$ cat config.mk
export PLATFORM = ihp-sg13g2
export DESIGN_NAME = alu_exec_stage
export DESIGN_NICKNAME = d
export VERILOG_FILES = /design/src/rtl/alu_exec_stage.sv
export SDC_FILE = /design/constraint.sdc
export NUM_CORES = 1
export LEC_CHECK = 0
export BUFFER_PORTS_ARGS = -buffer_cell sg13g2_buf_2
export CAP_MARGIN = 20
export CORE_ASPECT_RATIO = 1.75
export CORE_MARGIN = 20
export CORE_UTILIZATION = 40
export DETAILED_ROUTE_END_ITERATION = 7
export PLACE_DENSITY = 0.57
export SYNTH_ARGS = -nofsm -noshare
export SYNTH_HDL_FRONTEND = slang
export SYNTH_SLANG_ARGS = --single-unit
$ cat constraint.sdc
create_clock -name clk -period 4 [get_ports clk]
set_clock_uncertainty 0.2 [all_clocks]
set_input_delay 0.8 -clock clk [delete_from_list [all_inputs] [get_ports clk]]
set_output_delay 0.8 -clock clk [all_outputs]
set_load 0.02 [all_outputs]
$ cat src/rtl/alu_exec_stage.sv
// rtl/alu_exec_stage.sv - registered execute stage: logic/add/sub/slt in one cycle, iterative 32-step multiply
module alu_exec_stage #(
    parameter int WIDTH = 32
) (
    input  logic             clk,
    input  logic             reset_n,
    input  logic             in_valid,
    output logic             in_ready,
    input  logic [2:0]       op,
    input  logic [WIDTH-1:0] input1,
    input  logic [WIDTH-1:0] input2,
    output logic             out_valid,
    input  logic             out_ready,
    output logic [WIDTH-1:0] result,
    output logic             zero,
    output logic             overflow
);

    typedef enum logic [1:0] {
        S_IDLE = 2'd0,
        S_MUL  = 2'd1,
        S_DONE = 2'd2
    } state_t;

    localparam logic [2:0] OP_AND  = 3'b000;
    localparam logic [2:0] OP_OR   = 3'b001;
    localparam logic [2:0] OP_XOR  = 3'b010;
    localparam logic [2:0] OP_NOR  = 3'b011;
    localparam logic [2:0] OP_ADD  = 3'b100;
    localparam logic [2:0] OP_SUB  = 3'b101;
    localparam logic [2:0] OP_SLT  = 3'b110;
    localparam logic [2:0] OP_MULT = 3'b111;

    state_t           r_state;
    state_t           w_next_state;
    logic [WIDTH-1:0] r_result;
    logic             r_zero;
    logic             r_overflow;
    logic [WIDTH-1:0] r_mcand;
    logic [WIDTH-1:0] r_mplier;
    logic [WIDTH-1:0] r_acc;
    logic [4:0]       r_count;

    logic [WIDTH-1:0] w_sum;
    logic [WIDTH-1:0] w_bneg;
    logic [WIDTH-1:0] w_diff;
    logic             w_slt;
    logic [WIDTH-1:0] w_alu_result;
    logic             w_alu_ovf;
    logic [WIDTH-1:0] w_mul_sum;

    assign w_sum  = input1 + input2;
    assign w_bneg = ~input2 + WIDTH'(1);
    assign w_diff = input1 + w_bneg;
    // Direct signed compare stays correct when input1 - input2 overflows.
    assign w_slt  = $signed(input1) < $signed(input2);

    always_comb begin
        w_alu_result = '0;
        w_alu_ovf    = 1'b0;
        case (op)
            OP_AND: w_alu_result = input1 & input2;
            OP_OR:  w_alu_result = input1 | input2;
            OP_XOR: w_alu_result = input1 ^ input2;
            OP_NOR: w_alu_result = ~(input1 | input2);
            OP_ADD: begin
                w_alu_result = w_sum;
                w_alu_ovf    = (input1[WIDTH-1] == input2[WIDTH-1]) &&
                               (w_sum[WIDTH-1] != input1[WIDTH-1]);
            end
            OP_SUB: begin
                w_alu_result = w_diff;
                w_alu_ovf    = (input1[WIDTH-1] == w_bneg[WIDTH-1]) &&
                               (w_diff[WIDTH-1] != input1[WIDTH-1]);
            end
            OP_SLT: w_alu_result = {{(WIDTH-1){1'b0}}, w_slt};
            default: w_alu_result = '0;
        endcase
    end

    assign w_mul_sum = r_acc + (r_mplier[r_count] ? (r_mcand << r_count) : '0);

    always_comb begin
        w_next_state = r_state;
        case (r_state)
            S_IDLE: if (in_valid) w_next_state = (op == OP_MULT) ? S_MUL : S_DONE;
            S_MUL:  if (r_count == 5'd31) w_next_state = S_DONE;
            S_DONE: if (out_ready) w_next_state = S_IDLE;
            default: w_next_state = S_IDLE;
        endcase
    end

    always_ff @(posedge clk) begin
        if (!reset_n) begin
            r_state    <= S_IDLE;
            r_result   <= '0;
            r_zero     <= 1'b1;
            r_overflow <= 1'b0;
            r_mcand    <= '0;
            r_mplier   <= '0;
            r_acc      <= '0;
            r_count    <= '0;
        end else begin
            r_state <= w_next_state;
            case (r_state)
                S_IDLE: begin
                    if (in_valid) begin
                        if (op == OP_MULT) begin
                            r_mcand  <= input1;
                            r_mplier <= input2;
                            r_acc    <= '0;
                            r_count  <= '0;
                        end else begin
                            r_result   <= w_alu_result;
                            r_zero     <= (w_alu_result == '0);
                            r_overflow <= w_alu_ovf;
                        end
                    end
                end
                S_MUL: begin
                    r_acc   <= w_mul_sum;
                    r_count <= r_count + 5'd1;
                    if (r_count == 5'd31) begin
                        r_result   <= w_mul_sum;
                        r_zero     <= (w_mul_sum == '0);
                        r_overflow <= 1'b0;
                    end
                end
                default: ;
            endcase
        end
    end

    assign in_ready  = (r_state == S_IDLE) && reset_n;
    assign out_valid = (r_state == S_DONE);
    assign result    = r_result;
    assign zero      = r_zero;
    assign overflow  = r_overflow;

endmodule

# After elaboration in Yosys (flattened, before gate mapping)
# Index checks and enable logic that the tools add are counted.
# classes
bitwise,5
muxes,28
addsub,5
eq_ne,19
magnitude_cmp,2
shifts,1
n_reduce_logical,12
# ops
op,n
$pmux 32 s7,1
$mux 32,6
$pmux 32 s2,2
$add 32x32->32,3
$logic_not 32->1,2
$not 32->32,2
$add 32x1->32 const B,1
$and 32x32->32,1
$lt 32x32->1,1
$or 32x32->32,1
$shl 32x5->32,1
$xor 32x32->32,1
$eq 3x3->1 const B,4
$mux 5,2
$pmux 5 s2,1
$reduce_and 3->1,3
$mux 2,4
$ne 2x2->1 const B,4
$mux 1,7
$eq 3x2->1 const B,2
$lt 5x6->1 const B,1
$pmux 1 s2,3
$pmux 2 s3,1
$add 5x1->5 const B,1
other kinds (13),17
# word_totals
out_inout_bits,36
inputBits,71
reg_bits,137

# Depth between registers and ports, before layout
# Gate-level depths: netlist (run 1).
# depth
depth_word,9
depth_mapped,28
mapped_depth_nobuf,17

# Worst setup path before layout (run 1)
# OpenSTA, ideal clock, no wires.
# synth_path
kind,input to register
from,in input2[0]
to,"reg r_zero, in the netlist zero"
path_slack_ps,126
path_buffers,7
setup_time_ps,121
t_required_ps,3679
arrival_ps,3553
path_stages,24
cell_sequence,buf_8 > or4_1 > buf_4 > nor4_2 > buf_4 > nand3_1 > buf_1 > mux2_1 > nand4_1 > a221oi_1 > buf_1 > nand3_1 > a22oi_1 > buf_4 > nor4_2 > or4_1 > buf_8 > a21o_2 > a221oi_1 > and4_1 > nand4_1 > nor4_1 > nand4_1 > nand3_1
# synth_between
elab_chain_cells,8
word_cells_on_any_way,14
cone_classes,add/sub (3); order compare (1); mux (4); bitwise (5); reduce/logical (1)
# synth_rtl
item,line,source
from (decl),11,"input logic [WIDTH-1:0] input2,"
$not 32->32,53,assign w_bneg = ~input2 + WIDTH'(1);
$add 32x1->32,53,
$add 32x32->32,54,assign w_diff = input1 + w_bneg;
$pmux 32 s7 (*),61,case (op)
$logic_not 32->1 (*),115,r_zero <= (w_alu_result == '0);
$mux 1 (*),108,if (op == OP_MULT) begin
$mux 1 (*),107,if (in_valid) begin
$pmux 1 s2 (*),105,case (r_state)
to (signal assigned),115,
to (signal assigned),125,r_zero <= (w_mul_sum == '0);
to (decl),37,logic r_zero;
# Every way passes the cells marked *; elsewhere a longest branch is shown, timed or not. The select of a mux whose other input is x is not followed.
# A chain may end at the register's enable or synchronous reset.

# Worst setup path in the final report (run 1)
# Ends and elaborated chain as after synthesis.

==> results.txt, run 1 <==
Drt pass-1 iters: 5
Slew headroom: 0.794
Share of layout cells above drive strength 1: 0.0991
Grt ovf: 0
Area of the die: 117000 sq um
Core footprint: 89300 sq um
First-pass GRT wire length: 177 mm
Syn Area/Cell: 11.9 sq um
Antenna violations before repair: 1
CTS Sinks: 137
Row Count: 104
Vias per inst: 6.83
DPL Wire Length: 102 mm
Total power: 5.54 mW
I/O pins: 107
Pre-CTS WS: -620 ps
Max-fanout violation count: 1
# Taps: 0
Clk network pwr share: 0.435
I/O Buffers: 106
Post-DRT Antenna Nets: 0
Clock slew at reported path FFs: 20 ps
Startpoint types: primary input
Antenna cell count: 0
Largest family of logic cells by synthesized area: simple AND/OR/NAND/NOR gates
Slowest-stage cell, CP: or4_1
Initial Utilization: 0.405
Top cells by area, synth: dfrbpq_1, o21ai_1, a21oi_1
Status: complete, but fails checks
Chip width: 267 microns
Part of the cycle the worst path needs: 1.04
Placement Cell Area: 40800 sq um
Worst path required time: 3980 ps
Combinational Power Share: 0.216
Register Area: 6720 sq um
Vias: 26247
Area of the multi-input gates: 24900 sq um
Top-count cell post-synth: o21ai_1
Post-synth cell types: 42
Post-CTS Hold Fix Bufs: 0
Sequential area share after synthesis: 0.186
PD cells: 126 nW/um^2
Cell count after synthesis: 3050
FMAX: 241 MHz
Drt drc: 0
#FFs+latches synth: 137
Sequential share of power: 0.350
# setup viols final: 6
Worst min-delay path class: reg2reg
Final max-slew violation count: 0
Crit path time final: 4140 ps
Synthesized area: 36200 sq um
Nets: 3909
Post-synthesis mux area share: 0.0791
Clk Latency, worst-skew pair: 300 ps
Largest net degree at the start of global routing: 17
Root Buffer: buf_16
Post-route insts no fill: 3845
Num CTS Buffers: 49
Dominant synthesized flop cell: dfrbpq_1
Overall global routing resource usage: 0.132
Vias in the first global route: 23746
Synth top area share: 0.186
Internal: 4.16 mW
CP Max Fanout: 6
Post-synthesis compound-gate area fraction: 0.245
Pleak: 3010 nW
Switch share: 0.249
# Max-Cap Violations: 0
Total number of yosys warnings: 1
Sw Pwr: 1.38 mW
Setup Total Neg Slack: -309 ps
Max Root-Sink Buffers: 3
Critical path arrival: 4120 ps
Fin area: 43900 sq um
Worst Tran Pin Value: 518 ps
Failing checks: fanout limit, setup timing
RSZ-0062 raised after global routing: true
Worst Setup End Kind: register
Hold slack: 98.4 ps
Simple-Gate Fraction of Synth Area: 0.310
XOR/XNOR Fraction of Synth Area: 0.0518
Post-synth top cells: o21ai_1, nor2_1, buf_1, nand2_1, a21oi_1
1st-iter DRT viols: 2557
Die boundary height: 438 microns
Post-synth top area cell: dfrbpq_1
# fillers: 5688
VDD IR-drop max: 8.11 mV
GPL Wtd Cong: 0.532
Final worst slack: -145 ps
Area Overhead vs Synth: 21.5%
Most numerous cell on the critical path: buf_2
Drt wl/cell: 31.2 microns
Final core occ: 0.492
Hold Violations, Final: 0
CP max stage delay: 230 ps
Critical path type: in2reg
Wirelength, routed: 120 mm
H-tree depth: 5
DP Cell Count: 3733
CTS tree: done
[worst max-delay path, delay by kind of cell]
kind	cells	cell delay (ps)
buf+inv	13	1250
simple gates	9	1300
compound gates	8	780
[power groups by stage]
stage	logic, mW	registers [mW]	clock network (mW)
finish	1.20	1.94	2.41
global route	1.30	1.94	2.49
CTS	1.16	1.94	2.42
detailed placement	1.14	1.95	0
global placement	1.12	1.95	0
floorplan	0.678	1.96	0
[worst paths after layout]
check	startpoint	to	slack (ps)	cells after the start
max	input2[0]	zero$_SDFFE_PN1P_	-140	30
min	result[0]$_SDFFE_PN0P_	result[0]$_SDFFE_PN0P_	100	2
max reg2reg	r_count[1]$_SDFFE_PN0P_	zero$_SDFFE_PN1P_	230	20
min reg2reg	result[0]$_SDFFE_PN0P_	result[0]$_SDFFE_PN0P_	100	2
[flip-flops by register name, indices dropped and copies added (netlist names)]
signal    cells
r_acc        32
r_mcand      32
r_mplier     32
result       32
r_count       5
r_state       2
overflow      1
zero          1
[layout make-up]
class / count / area share
Inverter: 88 / 0.0112
Clock inverter: 9 / 0.00112
Multi-Input combinational cell: 2391 / 0.566
Sequential cell: 137 / 0.153
Timing Repair Buffer: 1034 / 0.195
Tie cell: 137 / 0.0226
Clock buffer: 49 / 0.0506
[cells by family (layout without fill, tap and decap cells)]
family | after synthesis | count (layout)
mux | 119 | 119
other cells | 1 | 137
compound gates | 880 | 880
simple gates | 1263 | 1263
buf+inv | 521 | 1180
flops | 137 | 137
xor+xnor | 129 | 129
[placed cells by master, fill, tap and decap left out, types with 11 or more instances in the layout]
| cell type | n |
|---|---|
| buf_8 | 23 |
| nor2b_1 | 56 |
| nand2b_1 | 45 |
| buf_16 | 54 |
| nor2_1 | 313 |
| nand3_1 | 117 |
| o21ai_1 | 361 |
| a221oi_1 | 82 |
| nand4_1 | 56 |
| inv_1 | 89 |
| nor3_1 | 92 |
| buf_4 | 17 |
| nand3b_1 | 23 |
| mux4_1 | 35 |
| and3_1 | 15 |
| a21oi_1 | 274 |
| nor4_2 | 18 |
| and2_1 | 81 |
| mux2_1 | 83 |
| buf_1 | 778 |
| nand2_1 | 282 |
| xor2_1 | 43 |
| tiehi | 137 |
| or3_1 | 11 |
| dfrbpq_1 | 135 |
| or4_1 | 19 |
| or2_1 | 36 |
| a22oi_1 | 99 |
| nor4_1 | 53 |
| xnor2_1 | 86 |
| buf_2 | 211 |
| a21o_1 | 53 |
[what timing repair did]
action                     4_1_cts  5_1_grt
pin swaps                       25       54
setup buffers                   24       36
gates resized for setup         11       36
setup endpoints to repair        7       16
[metal layers]
metal	global-route usage	wire, microns	vias to the layer above
Metal3	0.145	38800	1890
Metal5	0	38	-
Metal2	0.377	61900	12053
Metal4	0.0364	19100	11
Metal1	-	-	12293
(Power assumes the default switching activity.)
==> run 2, diff against run 1 <==
Settings changed: GPL_TIMING_DRIVEN set to 0.
==> results.txt, run 2 (synthesized netlist as in run 1, its figures left out) <==
Status: complete, but fails checks
Failing checks: fanout limit, setup timing
Pleak: 3040 nW
Total power: 5.58 mW
Final max-slew violation count: 0
Num CTS Buffers: 49
Commonest non-fill, non-tap cell in the layout: buf_1
Final worst slack: -283 ps
Critical path arrival: 4250 ps
I/O pins: 107
Drt pass-1 iters: 5
Clk Latency, worst-skew pair: 300 ps
Core footprint: 89300 sq um
Worst Tran Pin Value: 527 ps
Vias per inst: 7.33
CP Max Fanout: 8
Setup Total Neg Slack: -1190 ps
Antenna violations before repair: 0
Combinational Power Share: 0.215
VDD IR-drop max: 4.76 mV
Final core occ: 0.491
Pre-CTS WS: -1640 ps
Overall global routing resource usage: 0.152
# fillers: 5599
Share of layout cells above drive strength 1: 0.118
Max Root-Sink Buffers: 3
Vias in the first global route: 23613
Area Overhead vs Synth: 21.1%
Hold Violations, Final: 0
Clk network pwr share: 0.438
RSZ-0062 raised after global routing: true
Drt drc: 0
1st-iter DRT viols: 3168
Die boundary height: 438 microns
Largest net degree at the start of global routing: 17
H-tree depth: 5
DP Cell Count: 3462
# Taps: 0
First-pass GRT wire length: 195 mm
Slew headroom: 0.790
Max-fanout violation count: 1
Post-DRT Antenna Nets: 0
Root Buffer: buf_16
GPL Wtd Cong: 0.540
Antenna cell count: 0
Area of the die: 117000 sq um
FMAX: 233 MHz
Row Count: 104
DPL Wire Length: 118 mm
PD cells: 127 nW/um^2
Part of the cycle the worst path needs: 1.07
Startpoint types: primary input
Hold slack: 108 ps
Post-CTS Hold Fix Bufs: 0
Worst path required time: 3970 ps
CTS Sinks: 137
Clock slew at reported path FFs: 20 ps
Nets: 3756
# setup viols final: 7
Worst Setup End Kind: register
I/O Buffers: 52
Initial Utilization: 0.405
Placement Cell Area: 39200 sq um
Fin area: 43800 sq um
Sw Pwr: 1.45 mW
Critical path type: in2reg
Crit path time final: 4280 ps
Vias: 27077
Drt wl/cell: 37.7 microns
Wirelength, routed: 139 mm
Most frequent cells in the layout: buf_1, o21ai_1, nor2_1
Post-route insts no fill: 3692
Worst min-delay path class: reg2reg
Grt ovf: 0
CTS tree: done
Internal: 4.12 mW
# Max-Cap Violations: 0
Sequential share of power: 0.347
Chip width: 267 microns
Switch share: 0.261
==> run 2: cell count changes in the layout (fill, tap and decap cells not counted), sizes merged <==
cell,before,now
buf,1083,930
==> run 2: cell type report <==
class | instances | area (sq um) | area share
inverters | 88 | 495 | 0.0113
plain buffers | 418 | 4110 | 0.0939
flip-flops and latches | 137 | 6720 | 0.153
clock inverters | 9 | 49.0 | 0.00112
clock buffers | 49 | 2220 | 0.0508
tie cells | 137 | 994 | 0.0227
repair buffers | 463 | 4040 | 0.0924
multi-input cells | 2391 | 25100 | 0.574
==> run 2: metal layers <==
metal   wire length (microns)  GRT usage
Metal5                    148          0
Metal4                  30000     0.0684
Metal3                  42000      0.156
Metal2                  67200      0.423
==> run 2: power by group through the flow <==
stage	Sequential [mW]	Clock (mW)	Combinational (mW)
6_report	1.93	2.44	1.20
3_3_place_gp	1.95	0	1.03
2_1_floorplan	1.96	0	0.678
4_1_cts	1.93	2.45	1.14
5_1_grt	1.94	2.52	1.29
3_5_place_dp	1.95	0	1.10
==> run 2: path summary, 6_finish.rpt <==
check	cells after the start	slack (ps)	startpoint	end
worst min register to register	2	110	r_mplier[16]$_SDFFE_PN0P_	r_mplier[16]$_SDFFE_PN0P_
worst max-delay path	23	-280	input2[4]	zero$_SDFFE_PN1P_
worst min-delay path	2	110	r_mplier[16]$_SDFFE_PN0P_	r_mplier[16]$_SDFFE_PN0P_
worst max register to register	34	-140	r_count[1]$_SDFFE_PN0P_	zero$_SDFFE_PN1P_
==> run 2: what timing repair did <==
action / in CTS / in global routing
pin swaps: 76 / 109
setup buffers: 129 / 71
endpoints found under the setup margin: 42 / 20
resized for setup: 106 / 72
gates cloned: 0 / 0
==> run 2: worst max-delay path: stages <==
cell      delay, ps
buf_2           110
nor2_1          250
nand4_1         230
buf_4           130
buf_4           100
nor3_2          170
mux2_1          210
nor4_2          220
a21oi_2         100
a21oi_2          80
a22oi_1         140
buf_4           130
nor4_2          290
or4_1           240
a21o_2          160
buf_8            80
nor4_2           30
a221oi_1        100
buf_2           140
nand4_1         140
nor4_2          180
nand4_1         150
nand3_1          70
==> run 3, diff against run 2 <==
Settings changed: CELL_PAD_IN_SITES_DETAIL_PLACEMENT set to 0, CELL_PAD_IN_SITES_GLOBAL_PLACEMENT set to 1, PLACE_DENSITY 0.57 to 0.72.
==> results.txt, run 3 (synthesized netlist as in run 1, its figures left out) <==
Pleak: 3050 nW
Part of the cycle the worst path needs: 1.08
Total power: 5.58 mW
Chip width: 267 microns
Worst min-delay path class: reg2reg
# Max-Cap Violations: 0
Fin area: 43600 sq um
Busiest grt layer: Metal2
CTS Sinks: 137
Vias per inst: 7.33
I/O Buffers: 52
Clk Latency, worst-skew pair: 300 ps
# fillers: 5636
Final max-slew violation count: 0
Final core occ: 0.488
Critical path type: in2reg
Worst Tran Pin Value: 524 ps
1st-iter DRT viols: 3185
Die boundary height: 438 microns
Nets: 3725
# Taps: 0
Final worst slack: -305 ps
Largest net degree at the start of global routing: 17
Area of the die: 117000 sq um
Crit path time final: 4300 ps
Slew headroom: 0.791
# setup viols final: 9
Metal4 usage: 0.0643
Worst path required time: 3940 ps
Core footprint: 89300 sq um
Drt pass-1 iters: 5
Startpoint types: primary input
Commonest non-fill, non-tap cell in the layout: buf_1
Area Overhead vs Synth: 20.6%
Share of layout cells above drive strength 1: 0.120
H-tree depth: 5
Grt ovf: 0
Failing checks: fanout limit, setup timing
DP Cell Count: 3462
CP Max Fanout: 8
Vias: 26841
Post-DRT Antenna Nets: 0
Worst Setup End Kind: register
Root Buffer: buf_16
Post-CTS Hold Fix Bufs: 0
Placement Cell Area: 39200 sq um
Metal2 Track Usage GR: 0.426
RSZ-0062 raised after global routing: true
FMAX: 232 MHz
Num CTS Buffers: 49
GPL Wtd Cong: 0.536
Overall global routing resource usage: 0.152
Drt wl/cell: 38.3 microns
I/O pins: 107
First-pass GRT wire length: 194 mm
Antenna cell count: 0
Vias in the first global route: 23249
Status: complete, but fails checks
Initial Utilization: 0.405
Post-route insts no fill: 3661
Clock slew at reported path FFs: 20 ps
Row Count: 104
Most frequent cells in the layout: buf_1, o21ai_1, nor2_1
DPL Wire Length: 118 mm
Max-fanout violation count: 1
Wirelength, routed: 140 mm
PD cells: 128 nW/um^2
Max Root-Sink Buffers: 3
Drt drc: 0
Area of the multi-input gates: 25200 sq um
Hold Violations, Final: 0
Hold slack: 107 ps
Antenna violations before repair: 0
Critical path arrival: 4250 ps
Register Area: 6720 sq um
VDD IR-drop max: 7.60 mV
Metal3 Use GR: 0.156
CTS tree: done
-- run 3: cell count changes in the layout (fill, tap and decap cells not counted), sizes merged --
| cell | previous run | this run |
|---|---|---|
| buf | 930 | 899 |
-- run 3: final cells by class --
| cell class | count | share of cell area |
|---|---|---|
| tie cells | 137 | 0.0228 |
| clock inverters | 9 | 0.00112 |
| flip-flops and latches | 137 | 0.154 |
| plain buffers | 419 | 0.0952 |
| clock buffers | 49 | 0.0510 |
| repair buffers | 431 | 0.0872 |
| multi-input cells | 2391 | 0.577 |
| inverters | 88 | 0.0114 |
-- run 3: power by group --
part           switching, mW  total, mW  internal [mW]
logic                  0.775       1.20          0.427
registers             0.0194       1.94           1.92
clock network          0.657       2.44           1.78
-- run 3: metal layers --
metal	vias up	wire length, microns
Metal5	-	168
Metal4	40	28100
Metal3	2347	42300
Metal2	12538	69600
Metal1	11916	-
-- run 3: path summary, 6_finish.rpt --
check,from,endpoint,slack (ps),cells after the start
min reg2reg,r_mplier[21]$_SDFFE_PN0P_,r_mplier[21]$_SDFFE_PN0P_,110,2
min,r_mplier[21]$_SDFFE_PN0P_,r_mplier[21]$_SDFFE_PN0P_,110,2
max,input2[1],result[29]$_SDFFE_PN0P_,-300,26
max reg2reg,r_count[0]$_SDFFE_PN0P_,zero$_SDFFE_PN1P_,-110,28
-- run 3: critical path, stage by stage --
cell and delay (ps):
buf_16 60, or4_1 220, buf_8 100, nor4_2 270
buf_8 160, buf_8 80, buf_8 80, nand3_1 140
a22oi_1 110, nand4_1 240, o21ai_1 90, nand3_1 100
a22oi_1 190, buf_4 160, buf_1 80, nor4_2 60
or4_1 210, buf_8 90, o21ai_1 130, buf_4 150
a22oi_1 90, nor3_2 140, xnor2_1 120, a221oi_1 110
buf_1 110, a221oi_1 160
-- run 3: stage by stage --
stage,setup slack [ps],TNS (ps)
3_3_place_gp,-1090,-6090
2_1_floorplan,126,0
6_report,-305,-1800
3_5_place_dp,-1600,-32460
4_1_cts,-221,-1040
5_1_grt,-385,-3220
-- run 3: what timing repair did --
action	4_1_cts	5_1_grt
pin swaps	76	89
setup buffers	107	66
cloned	0	0
setup endpoints to repair	43	22
resized for setup	104	90
